**src/rtl/arb_response_router.sv**
```systemverilog
// ============================================================================
// arb_response_router : in-order ID FIFO routing target responses to requesters
// Rev 1.0
// ============================================================================
`default_nettype none

module arb_response_router #(
   parameter int REQUASTERS_QUANT = 4,
   parameter int DEPTH            = 4,
   parameter int DATA_W           = 32
) (
   input  logic                          clk,
   input  logic                          rst,
   input  logic [REQUASTERS_QUANT-1:0]   grants,
   input  logic                          req_accept,
   output logic                          stall,
   input  logic                          rsp_valid,
   input  logic [DATA_W-1:0]             rsp_data,
   output logic                          rsp_ready,
   output logic [REQUASTERS_QUANT-1:0]   out_valid,
   output logic [DATA_W-1:0]             out_data,
   output logic [$clog2(DEPTH+1)-1:0]    outstanding,
   output logic                          err
);

   localparam int IDX_W = $clog2(REQUASTERS_QUANT);
   localparam int PTR_W = $clog2(DEPTH);
   localparam int CNT_W = $clog2(DEPTH+1);

   logic [IDX_W-1:0] fifo_mem [DEPTH];
   logic [PTR_W-1:0] wr_ptr;
   logic [PTR_W-1:0] rd_ptr;
   logic [IDX_W-1:0] push_idx;
   logic             any_grant;
   logic             grant_onehot;
   logic             push;
   logic             pop;

   assign stall        = (outstanding == CNT_W'(DEPTH));
   assign rsp_ready    = (outstanding != '0);
   assign any_grant    = |grants;
   assign grant_onehot = any_grant && ((grants & (grants - 1'b1)) == '0);
   assign pop          = rsp_valid & rsp_ready;
   // A pop in the same cycle frees a slot, so a full FIFO can still accept.
   assign push         = req_accept & any_grant & (~stall | pop);

   always_comb begin
      push_idx = '0;
      for (int i = REQUASTERS_QUANT - 1; i >= 0; i--) begin
         if (grants[i]) push_idx = IDX_W'(i);
      end
   end

   always_ff @(posedge clk) begin
      if (!rst && push) fifo_mem[wr_ptr] <= push_idx;
   end

   always_ff @(posedge clk) begin
      if (rst) begin
         wr_ptr      <= '0;
         rd_ptr      <= '0;
         outstanding <= '0;
         out_valid   <= '0;
         out_data    <= '0;
         err         <= 1'b0;
      end else begin
         if (push) wr_ptr <= wr_ptr + 1'b1;
         if (pop)  rd_ptr <= rd_ptr + 1'b1;

         if (push && !pop)      outstanding <= outstanding + 1'b1;
         else if (pop && !push) outstanding <= outstanding - 1'b1;

         if (pop) begin
            out_valid <= REQUASTERS_QUANT'(1) << fifo_mem[rd_ptr];
            out_data  <= rsp_data;
         end else begin
            out_valid <= '0;
         end

         if ((req_accept && any_grant && stall && !pop) ||
             (rsp_valid && !rsp_ready) ||
             (req_accept && !grant_onehot))
            err <= 1'b1;
      end
   end

endmodule

`default_nettype wire
```
**config.mk**
```make
export PLATFORM = asap7
export DESIGN_NAME = arb_response_router
export DESIGN_NICKNAME = d
export VERILOG_FILES = /design/src/rtl/arb_response_router.sv
export SDC_FILE = /design/constraint.sdc
export NUM_CORES = 1
export LEC_CHECK = 0
export ABC_AREA = 1
export BUFFER_PORTS_ARGS = -buffer_cell BUFx2_ASAP7_75t_R
export CAP_MARGIN = 10
export CELL_PAD_IN_SITES_DETAIL_PLACEMENT = 1
export CELL_PAD_IN_SITES_GLOBAL_PLACEMENT = 1
export CORE_MARGIN = 1
export CORE_UTILIZATION = 40
export CORNER = WC
export DETAILED_ROUTE_END_ITERATION = 6
export PLACE_DENSITY = 0.84
export SLEW_MARGIN = 25
export SYNTH_ARGS = -nofsm -noshare
export SYNTH_HDL_FRONTEND = slang
export SYNTH_SLANG_ARGS = --single-unit
```
**constraint.sdc**
```tcl
# times in ps, capacitances in fF
create_clock -name clk -period 410 [get_ports clk]
set_clock_uncertainty 15 [all_clocks]
set_input_delay 20.5 -clock clk [delete_from_list [all_inputs] [get_ports clk]]
set_output_delay 20.5 -clock clk [all_outputs]
set_load 1 [all_outputs]
```
==> qor.txt, run 1 <==
status = completed
Final setup viols = 0
clock buffer depth = 2
Setup WS pre-CTS = 21.9 ps
HP Class = input port to flip-flop
most common cell after layout, fill and taps aside = BUFx2
max cap viols = 0
Placed Area = 43.0 sq um
M3 WL = 401 um
post-synthesis adder-cell area fraction = 0%
Max Fclk = 2530 MHz
largest net degree at the start of global routing = 17
Finished Layout Cells = 509
CTS buffer count = 5
crit path capture type = flip-flop
post-route ant nets = 0
critical path's slowest cell = DFFHQNx1
nets = 480
Max Slew Vio Count = 0
design area = 49.3 sq um
WHS Endpoint = err$_SDFFE_PP0P_
xor-xnor portion of the synthesized cell area = 0.454%
Worst slew margin = 66.8%
Final Hold Fails = 0
die height = 11.4 um
die width = 11.4 um
leakage power = 0.607 uW
simple-gate share of the synthesized area = 15.8%
Site Rows = 34
DRC errors left = 0
Tot GR Track Use = 8.21%
reg2reg end = outstanding[2]$_SDFFE_PP0P_
wl on M2 = 330 um
Worst Setup Path Type = flip-flop to flip-flop
Worst EP required = 462 ps
Worst Path Arrival = 447 ps
Detailed Routing Iterations Pass 1 = 2
Filler cells = 685
switching power of the nets = 135 uW
largest family of logic cells by synthesized area = compound AO/OA/AOI/OAI gates
register area share after synthesis = 44.6%
number of global-route vias before repair = 3019
Seq. cell area = 15.7 sq um
cell family with most CP delay = simple AND/OR/NAND/NOR gates
final worst path period share = 96.2%
commonest non-fill, non-tap cells in the layout = BUFx2, OA21x2, DFFHQNx1, INVx1, NAND2x1
P&R area growth vs syn = 39.7%
R2R Setup Slk = 15 ps
Peak supply drop = 2.48 mV
CTS Root Cell = BUFx2
multi-input logic area = 16.1 sq um
total number of vias = 2887
CTS Sinks = 54
Ports = 82
reg2reg path depth = 7
count of buffer and inverter cells on the critical path = 1
wire length per cell = 1.63 um
dpl hpwl = 590 um
Comb power frac = 40.8%
CTS H-tree lvls = 2
final worst slack = 15.5 ps
Avg Vias per Cell = 5.67
Placeable Area = 85.8 sq um
compound-cell area share of the yosys netlist = 29.3%
RR Startpoint = outstanding[1]$_SDFFE_PP0P_
Mapped Area = 35.3 sq um
crit path cell chain = NAND2x1 > OAI21x1 > BUFx3 > NAND3x1 > OAI21x1 > AND2x2 > NOR2x2
clk slew on worst S/H paths = 73 ps
CP startpoint = outstanding[1]$_SDFFE_PP0P_
Mapped Nets = 318
CP max stage delay = 114 ps
sequential share of power = 45.2%
Mapped Cells = 278
worst-skew pair later-pin latency = 87 ps
Hold Crit Start = req_accept
first-pass GRT wire length = 1.35 mm
CTS tree = done
Power Internal = 290 uW
clock power share = 14.0%
PwrDens = 8640 nW/um^2
grt total ovfl = 0
initial core utilization = 41.2%
total wire length = 830 um
post-route minimum period = 395 ps
Seq cells post-synth = 54
Die ar. = 130 sq um
number of diodes = 0
share of layout cells above drive strength 1 = 60.1%
Top Layer Used = M5
DR iter-0 viols = 45
synthesized area per cell = 0.127 sq um
Yosys cell types = 26
total power = 426 uW
hold path cells = 6
CP max FO = 7
crit path launch type = flip-flop
Synth Warn # = 1
Port Buf Inserts = 81
fin util = 57.5%
GP Congestion = 0.520
worst-margin pin slew = 106 ps
most used cell, CP = OAI21x1
placed cells = 425
sw frac = 31.8%
routed wl M4 = 57 um
[cells in the mapped netlist, drive strengths merged]
cell type   n  share of area, %
AND2        9               2.4
AND3        6               1.8
AO21       11               2.7
AOI21      10               3.3
AOI22       1              0.41
BUF        13               3.0
DFFHQN     54                45
INV        54               6.9
NAND2      18               4.6
NAND3       2              0.91
NOR2       19               5.4
OA21       67                19
OA22        1              0.41
OAI21       8               2.6
OAI22       1              0.41
OR2         1              0.25
OR3         2              0.50
XOR2        1              0.45
[worst max-delay path by stage]
stage	cells past startpoint	end
after floorplan	7	outstanding[2]$_SDFFE_PP0P_
after global placement	5	out_data[3]$_SDFFE_PP0P_
after detailed placement	7	outstanding[2]$_SDFFE_PP0P_
after CTS	5	out_data[2]$_SDFFE_PP0P_
after global routing	7	outstanding[2]$_SDFFE_PP0P_
final	7	outstanding[2]$_SDFFE_PP0P_
[kinds of logic (layout without fill, tap and decap cells)]
| kind of cell | Yosys count | in the layout |
|---|---|---|
| simple gates | 57 | 57 |
| flops | 54 | 54 |
| compound gates | 99 | 99 |
| xor+xnor | 1 | 1 |
| buf+inv | 67 | 230 |
[worst reg2reg max path: stages, from the launching register on]
cell and delay [ps]:
DFFHQNx1 114, NAND2x1 43, OAI21x1 41, BUFx3 42, NAND3x1 37, OAI21x1 29, AND2x2 40, NOR2x2 15
[per-stage QoR]
stage / setup TNS (ps) / hold slack (ps)
after global routing: -1.34 / 5.55
final: 0 / 9.58
after floorplan: 0 / 34.0
after detailed placement: 0 / 52.8
after global placement: 0 / 52.3
after CTS: 0 / 7.47
[cell type report]
cell class              count  share of cell area [%]
well taps                  68                    4.02
clock buffers               8                    1.54
inverters                  54                    4.96
flip-flops and latches     54                    31.9
repair buffers            168                    24.9
multi-input cells         157                    32.6
[timing repair]
action / 4_1_cts / 5_1_grt
gates resized for setup: 0 / 1
setup buffers: 0 / 2
hold buffers: 74 / 0
hold endpoints to repair: 48 / 0
endpoints found under the setup margin: 0 / 18
[layer usage]
layer  GRT usage, %  up-vias
M3             16.9      137
M4             2.40       43
M5             3.18        0
M1                -     1202
M7                0        -
M2             17.4     1505
M6                0        0
[flip-flops by register name (all words and copies together), names as in the netlist, named ones only]
name / flops
out_valid: 4
rd_ptr: 2
wr_ptr: 2
err: 1
out_data: 32
fifo_mem: 8
outstanding: 3
[power by group through the flow]
stage	sequential (uW)	combinational, uW	clock, uW
after floorplan	197	117	0
after global placement	198	159	0
after detailed placement	199	161	0
after CTS	193	171	60.9
after global routing	195	184	63.9
final	193	174	59.7
Power figures use the tool's default switching activity.
==> run 2, diff against run 1 <==
--- a/config.mk
+++ b/config.mk
@@ -10,11 +10,13 @@
 export CAP_MARGIN = 10
 export CELL_PAD_IN_SITES_DETAIL_PLACEMENT = 1
 export CELL_PAD_IN_SITES_GLOBAL_PLACEMENT = 1
+export CORE_ASPECT_RATIO = 1.2
 export CORE_MARGIN = 1
-export CORE_UTILIZATION = 40
+export CORE_UTILIZATION = 41
 export CORNER = WC
+export CTS_BUF_LIST = BUFx4_ASAP7_75t_R BUFx8_ASAP7_75t_R
 export DETAILED_ROUTE_END_ITERATION = 6
-export PLACE_DENSITY = 0.84
+export PLACE_DENSITY = 0.86
 export SLEW_MARGIN = 25
 export SYNTH_ARGS = -nofsm -noshare
 export SYNTH_HDL_FRONTEND = slang
==> run 2 against run 1 <==
- die area down 1.9%
- non-clock buffer count down 14
- clock-buffer cell count down 2
- cell count down 1.6%
- combinational power about the same
- sequential cell count unchanged
- highest routed layer unchanged
==> qor.txt, run 2 (synthesis gave the netlist of run 1 again) <==
most common cell after layout, fill and taps aside = BUFx2
Die ar. = 127 sq um
initial core utilization = 42.0%
Placeable Area = 84.2 sq um
largest net degree at the start of global routing = 38
CTS tree = done
Worst slew margin = 66.6%
P&R area growth vs syn = 38.1%
Avg Vias per Cell = 5.61
PwrDens = 8790 nW/um^2
dpl hpwl = 553 um
hold path cells = 4
post-route ant nets = 0
wl on M2 = 320 um
status = completed
crit path cell chain = INVx4 > OAI21x1 > BUFx2 > OA21x2 > OA21x2
number of global-route vias before repair = 2892
HP Class = input port to flip-flop
cell family with most CP delay = compound AO/OA/AOI/OAI gates
CTS Sinks = 54
Ports = 82
Largest Register = out_data
die width = 10.5 um
DR iter-0 viols = 44
M3 WL = 452 um
Max Fclk = 2530 MHz
Final setup viols = 0
reg2reg path depth = 5
max cap viols = 0
Top Layer Used = M5
crit path capture type = flip-flop
final worst path period share = 96.5%
Worst Setup Path Type = flip-flop to flip-flop
Placed Area = 43.2 sq um
count of buffer and inverter cells on the critical path = 2
critical path's slowest cell = DFFHQNx1
share of layout cells above drive strength 1 = 58.8%
CTS Root Cell = BUFx4
post-cts resize count = 0
nets = 466
Peak supply drop = 2.44 mV
RSZ-0062 raised after global routing = false
Final Hold Fails = 0
CP max stage delay = 114 ps
number of diodes = 0
post-route minimum period = 396 ps
Detailed Routing Iterations Pass 1 = 3
design area = 48.8 sq um
clk slew on worst S/H paths = 44 ps
crit path launch type = flip-flop
CP max FO = 16
Filler cells = 657
Max Slew Vio Count = 0
worst-margin pin slew = 107 ps
first-pass GRT wire length = 1.36 mm
Setup WS pre-CTS = 21.6 ps
CP Depth = 5
routed wl M4 = 56 um
CTS H-tree lvls = 2
die height = 12.2 um
setup TNS = 0 ps
grt total ovfl = 0
DRC errors left = 0
Site Rows = 37
total wire length = 855 um
most used cell, CP = OA21x2
Largest regs = out_data (32), fifo_mem (8), out_valid (4)
Worst Path Arrival = 446 ps
GP Congestion = 0.519
worst-skew pair later-pin latency = 84 ps
total number of vias = 2811
CTS buffer count = 5
leakage power = 0.601 uW
clock buffer depth = 2
commonest non-fill, non-tap cells in the layout = BUFx2, OA21x2, DFFHQNx1, INVx1, NAND2x1
Tot GR Track Use = 8.21%
max reg flops = 32
final worst slack = 14.4 ps
wire length per cell = 1.71 um
Worst EP required = 461 ps
Port Buf Inserts = 81
[run 2: worst min-delay path: stages]
cell     delay [ps]
BUFx2            30
OA21x2           46
NAND2x1          20
NAND2x1          11
[run 2: metal layers]
layer  up-vias  GRT usage, %
M2        1467          16.5
M6           0             0
M3         134          18.6
M4          36          2.37
M7           -             0
M1        1174             -
M5           0          2.21
[run 2: timing repair]
action | CTS | global route
endpoints found under the hold margin | 43 | 11
setup buffers | 0 | 0
hold buffers | 54 | 11
[run 2: worst paths after layout]
path                            slack, ps                   endpoint                        start
worst min-delay path                    1   fifo_mem[2][0]$_DFFE_PP_                    grants[1]
worst min register to register         66           err$_SDFFE_PP0P_             err$_SDFFE_PP0P_
worst max register to register         14  out_data[12]$_SDFFE_PP0P_  outstanding[2]$_SDFFE_PP0P_
worst max-delay path                   14  out_data[12]$_SDFFE_PP0P_  outstanding[2]$_SDFFE_PP0P_
[run 2: report_power, final]
group	internal (uW)	leakage, uW	switching (uW)
sequential	177	0.150	15.8
clock	25.4	0.0137	38.1
combinational	88.8	0.438	82.9
total	291	0.601	137
[run 2: layout make-up]
class	count	area, sq um	share of cell area (%)
Sequential cell	54	15.7	32.3
Inverter	54	2.45	5.02
Clock buffer	6	0.685	1.41
Timing Repair Buffer	154	11.5	23.6
Tap cell	74	2.16	4.42
Multi-Input combinational cell	157	16.1	33.0
Clock inverter	2	0.146	0.299
[run 2: metrics by stage]
step                power [uW]  util [%]  hold slack, ps  cells
detailed placement         361      51.3            53.7    428
floorplan                  315         -            34.0    278
global route               445      58.0          0.0287    501
finish                     429      58.0            1.42    501
global placement           358      51.3            52.6    428
CTS                        428      57.0         0.00401    490
==> run 3, diff against run 2 <==
--- a/config.mk
+++ b/config.mk
@@ -15,8 +15,10 @@
 export CORE_UTILIZATION = 41
 export CORNER = WC
 export CTS_BUF_LIST = BUFx4_ASAP7_75t_R BUFx8_ASAP7_75t_R
+export CTS_CLUSTER_DIAMETER = 10
 export DETAILED_ROUTE_END_ITERATION = 6
 export PLACE_DENSITY = 0.86
+export SETUP_SLACK_MARGIN = 15.0
 export SLEW_MARGIN = 25
 export SYNTH_ARGS = -nofsm -noshare
 export SYNTH_HDL_FRONTEND = slang
==> run 3 against run 2 <==
- worst hold slack better by 0.43 ps
- final area is 0.66% higher
- first-iteration DRC count is 2.3% lower
- power is 0.92% higher
- sequential share of layout area is 0.21 points lower
- largest power group unchanged
==> qor.txt, run 3 (synthesis gave the netlist of run 1 again) <==
CTS tree = done
Die ar. = 127 sq um
most common cell after layout, fill and taps aside = BUFx2
share of layout cells above drive strength 1 = 59.2%
reg2reg path depth = 7
post-route minimum period = 386 ps
post-route ant nets = 0
hold path cells = 4
Avg Vias per Cell = 5.67
RSZ-0062 raised after global routing = false
largest net degree at the start of global routing = 38
nets = 470
crit path capture type = flip-flop
Setup WS pre-CTS = 21.6 ps
Worst EP required = 463 ps
Placeable Area = 84.2 sq um
Detailed Routing Iterations Pass 1 = 2
crit path launch type = flip-flop
M3 WL = 459 um
wl on M2 = 318 um
Final Hold Fails = 0
total wire length = 862 um
Site Rows = 37
Worst Setup Path Type = flip-flop to flip-flop
DR iter-0 viols = 43
Ports = 82
Tot GR Track Use = 8.17%
Largest regs = out_data (32), fifo_mem (8), out_valid (4)
dpl hpwl = 553 um
leakage power = 0.607 uW
max cap viols = 0
Worst Path Arrival = 439 ps
total power = 432 uW
worst-skew pair later-pin latency = 84 ps
CTS Root Cell = BUFx4
routed wl M4 = 57 um
final worst path period share = 94.2%
die height = 12.2 um
Worst slew margin = 66.8%
CP max FO = 5
clock buffer depth = 2
GP Congestion = 0.519
number of global-route vias before repair = 2901
Filler cells = 659
grt total ovfl = 0
Largest Register = out_data
Final setup viols = 0
total number of vias = 2863
die width = 10.5 um
max reg flops = 32
worst-margin pin slew = 106 ps
commonest non-fill, non-tap cells in the layout = BUFx2, OA21x2, DFFHQNx1, INVx1, NAND2x1
P&R area growth vs syn = 39.0%
Max Fclk = 2590 MHz
first-pass GRT wire length = 1.35 mm
number of diodes = 0
status = completed
CTS H-tree lvls = 2
clk slew on worst S/H paths = 44 ps
Port Buf Inserts = 81
HP Class = input port to flip-flop
Peak supply drop = 2.69 mV
PwrDens = 8810 nW/um^2
initial core utilization = 42.0%
CTS Sinks = 54
Max Slew Vio Count = 0
CTS buffer count = 5
setup TNS = 0 ps
wire length per cell = 1.71 um
final worst slack = 23.6 ps
DRC errors left = 0
[run 3: cell types whose count changed in the layout (fill, tap and decap cells not counted), sizes merged]
cell	change
BUF	+4
[run 3: power breakdown]
part           internal [uW]  total [uW]  switching (uW)
clock network           25.4        63.7            38.2
logic                   91.3         176            84.5
registers                177         193            15.5
total                    294         432             138
[run 3: final cells by class]
cell class | instances | area, sq um | area share [%]
inverter | 54 | 2.45 | 4.99
tap | 74 | 2.16 | 4.40
multi-input combinational | 157 | 16.1 | 32.8
clock buffer | 6 | 0.685 | 1.40
sequential | 54 | 15.7 | 32.1
timing repair buffer | 158 | 11.8 | 24.1
clock inverter | 2 | 0.146 | 0.297
[run 3: through the flow]
| step | utilization [%] | std cells | hold WS (ps) | instance area (sq um) |
|---|---|---|---|---|
| after global placement | 51.3 | 428 | 52.6 | 43.2 |
| after detailed placement | 51.3 | 428 | 53.7 | 43.2 |
| after CTS | 57.0 | 490 | 0.00401 | 48.0 |
| after global routing | 58.3 | 505 | 0.0287 | 49.1 |
| after floorplan | - | 278 | 34.0 | 35.3 |
| final | 58.3 | 505 | 1.85 | 49.1 |
[run 3: critical path, stage by stage, from the launching register on]
cell and delay (ps):
DFFHQNx1 109, NAND2x1 44, OAI21x1 41, BUFx3 41, NAND3x1 34, AND2x2 48
NAND2x1 16, AOI21x1 19
[run 3: worst paths after layout]
check	startpoint	end	slack (ps)
worst max-delay path	outstanding[1]$_SDFFE_PP0P_	outstanding[1]$_SDFFE_PP0P_	24
worst min register to register	err$_SDFFE_PP0P_	err$_SDFFE_PP0P_	68
worst min-delay path	grants[1]	fifo_mem[2][0]$_DFFE_PP_	2
worst max register to register	outstanding[1]$_SDFFE_PP0P_	outstanding[1]$_SDFFE_PP0P_	24
[run 3: repair_timing]
item,CTS,global route
endpoints found under the setup margin,0,20
resized for setup,0,1
hold buffers,54,11
endpoints found under the hold margin,43,11
setup buffers,0,4
[run 3: per-layer routing]
layer | share of wire (%) | up-vias | GRT usage, %
M1 | - | 1182 | -
M2 | 37 | 1517 | 15.9
M3 | 53 | 128 | 18.8
M4 | 6.6 | 36 | 2.55
M5 | 2.9 | 0 | 2.21
M6 | 0 | 0 | 0
M7 | 0 | - | 0
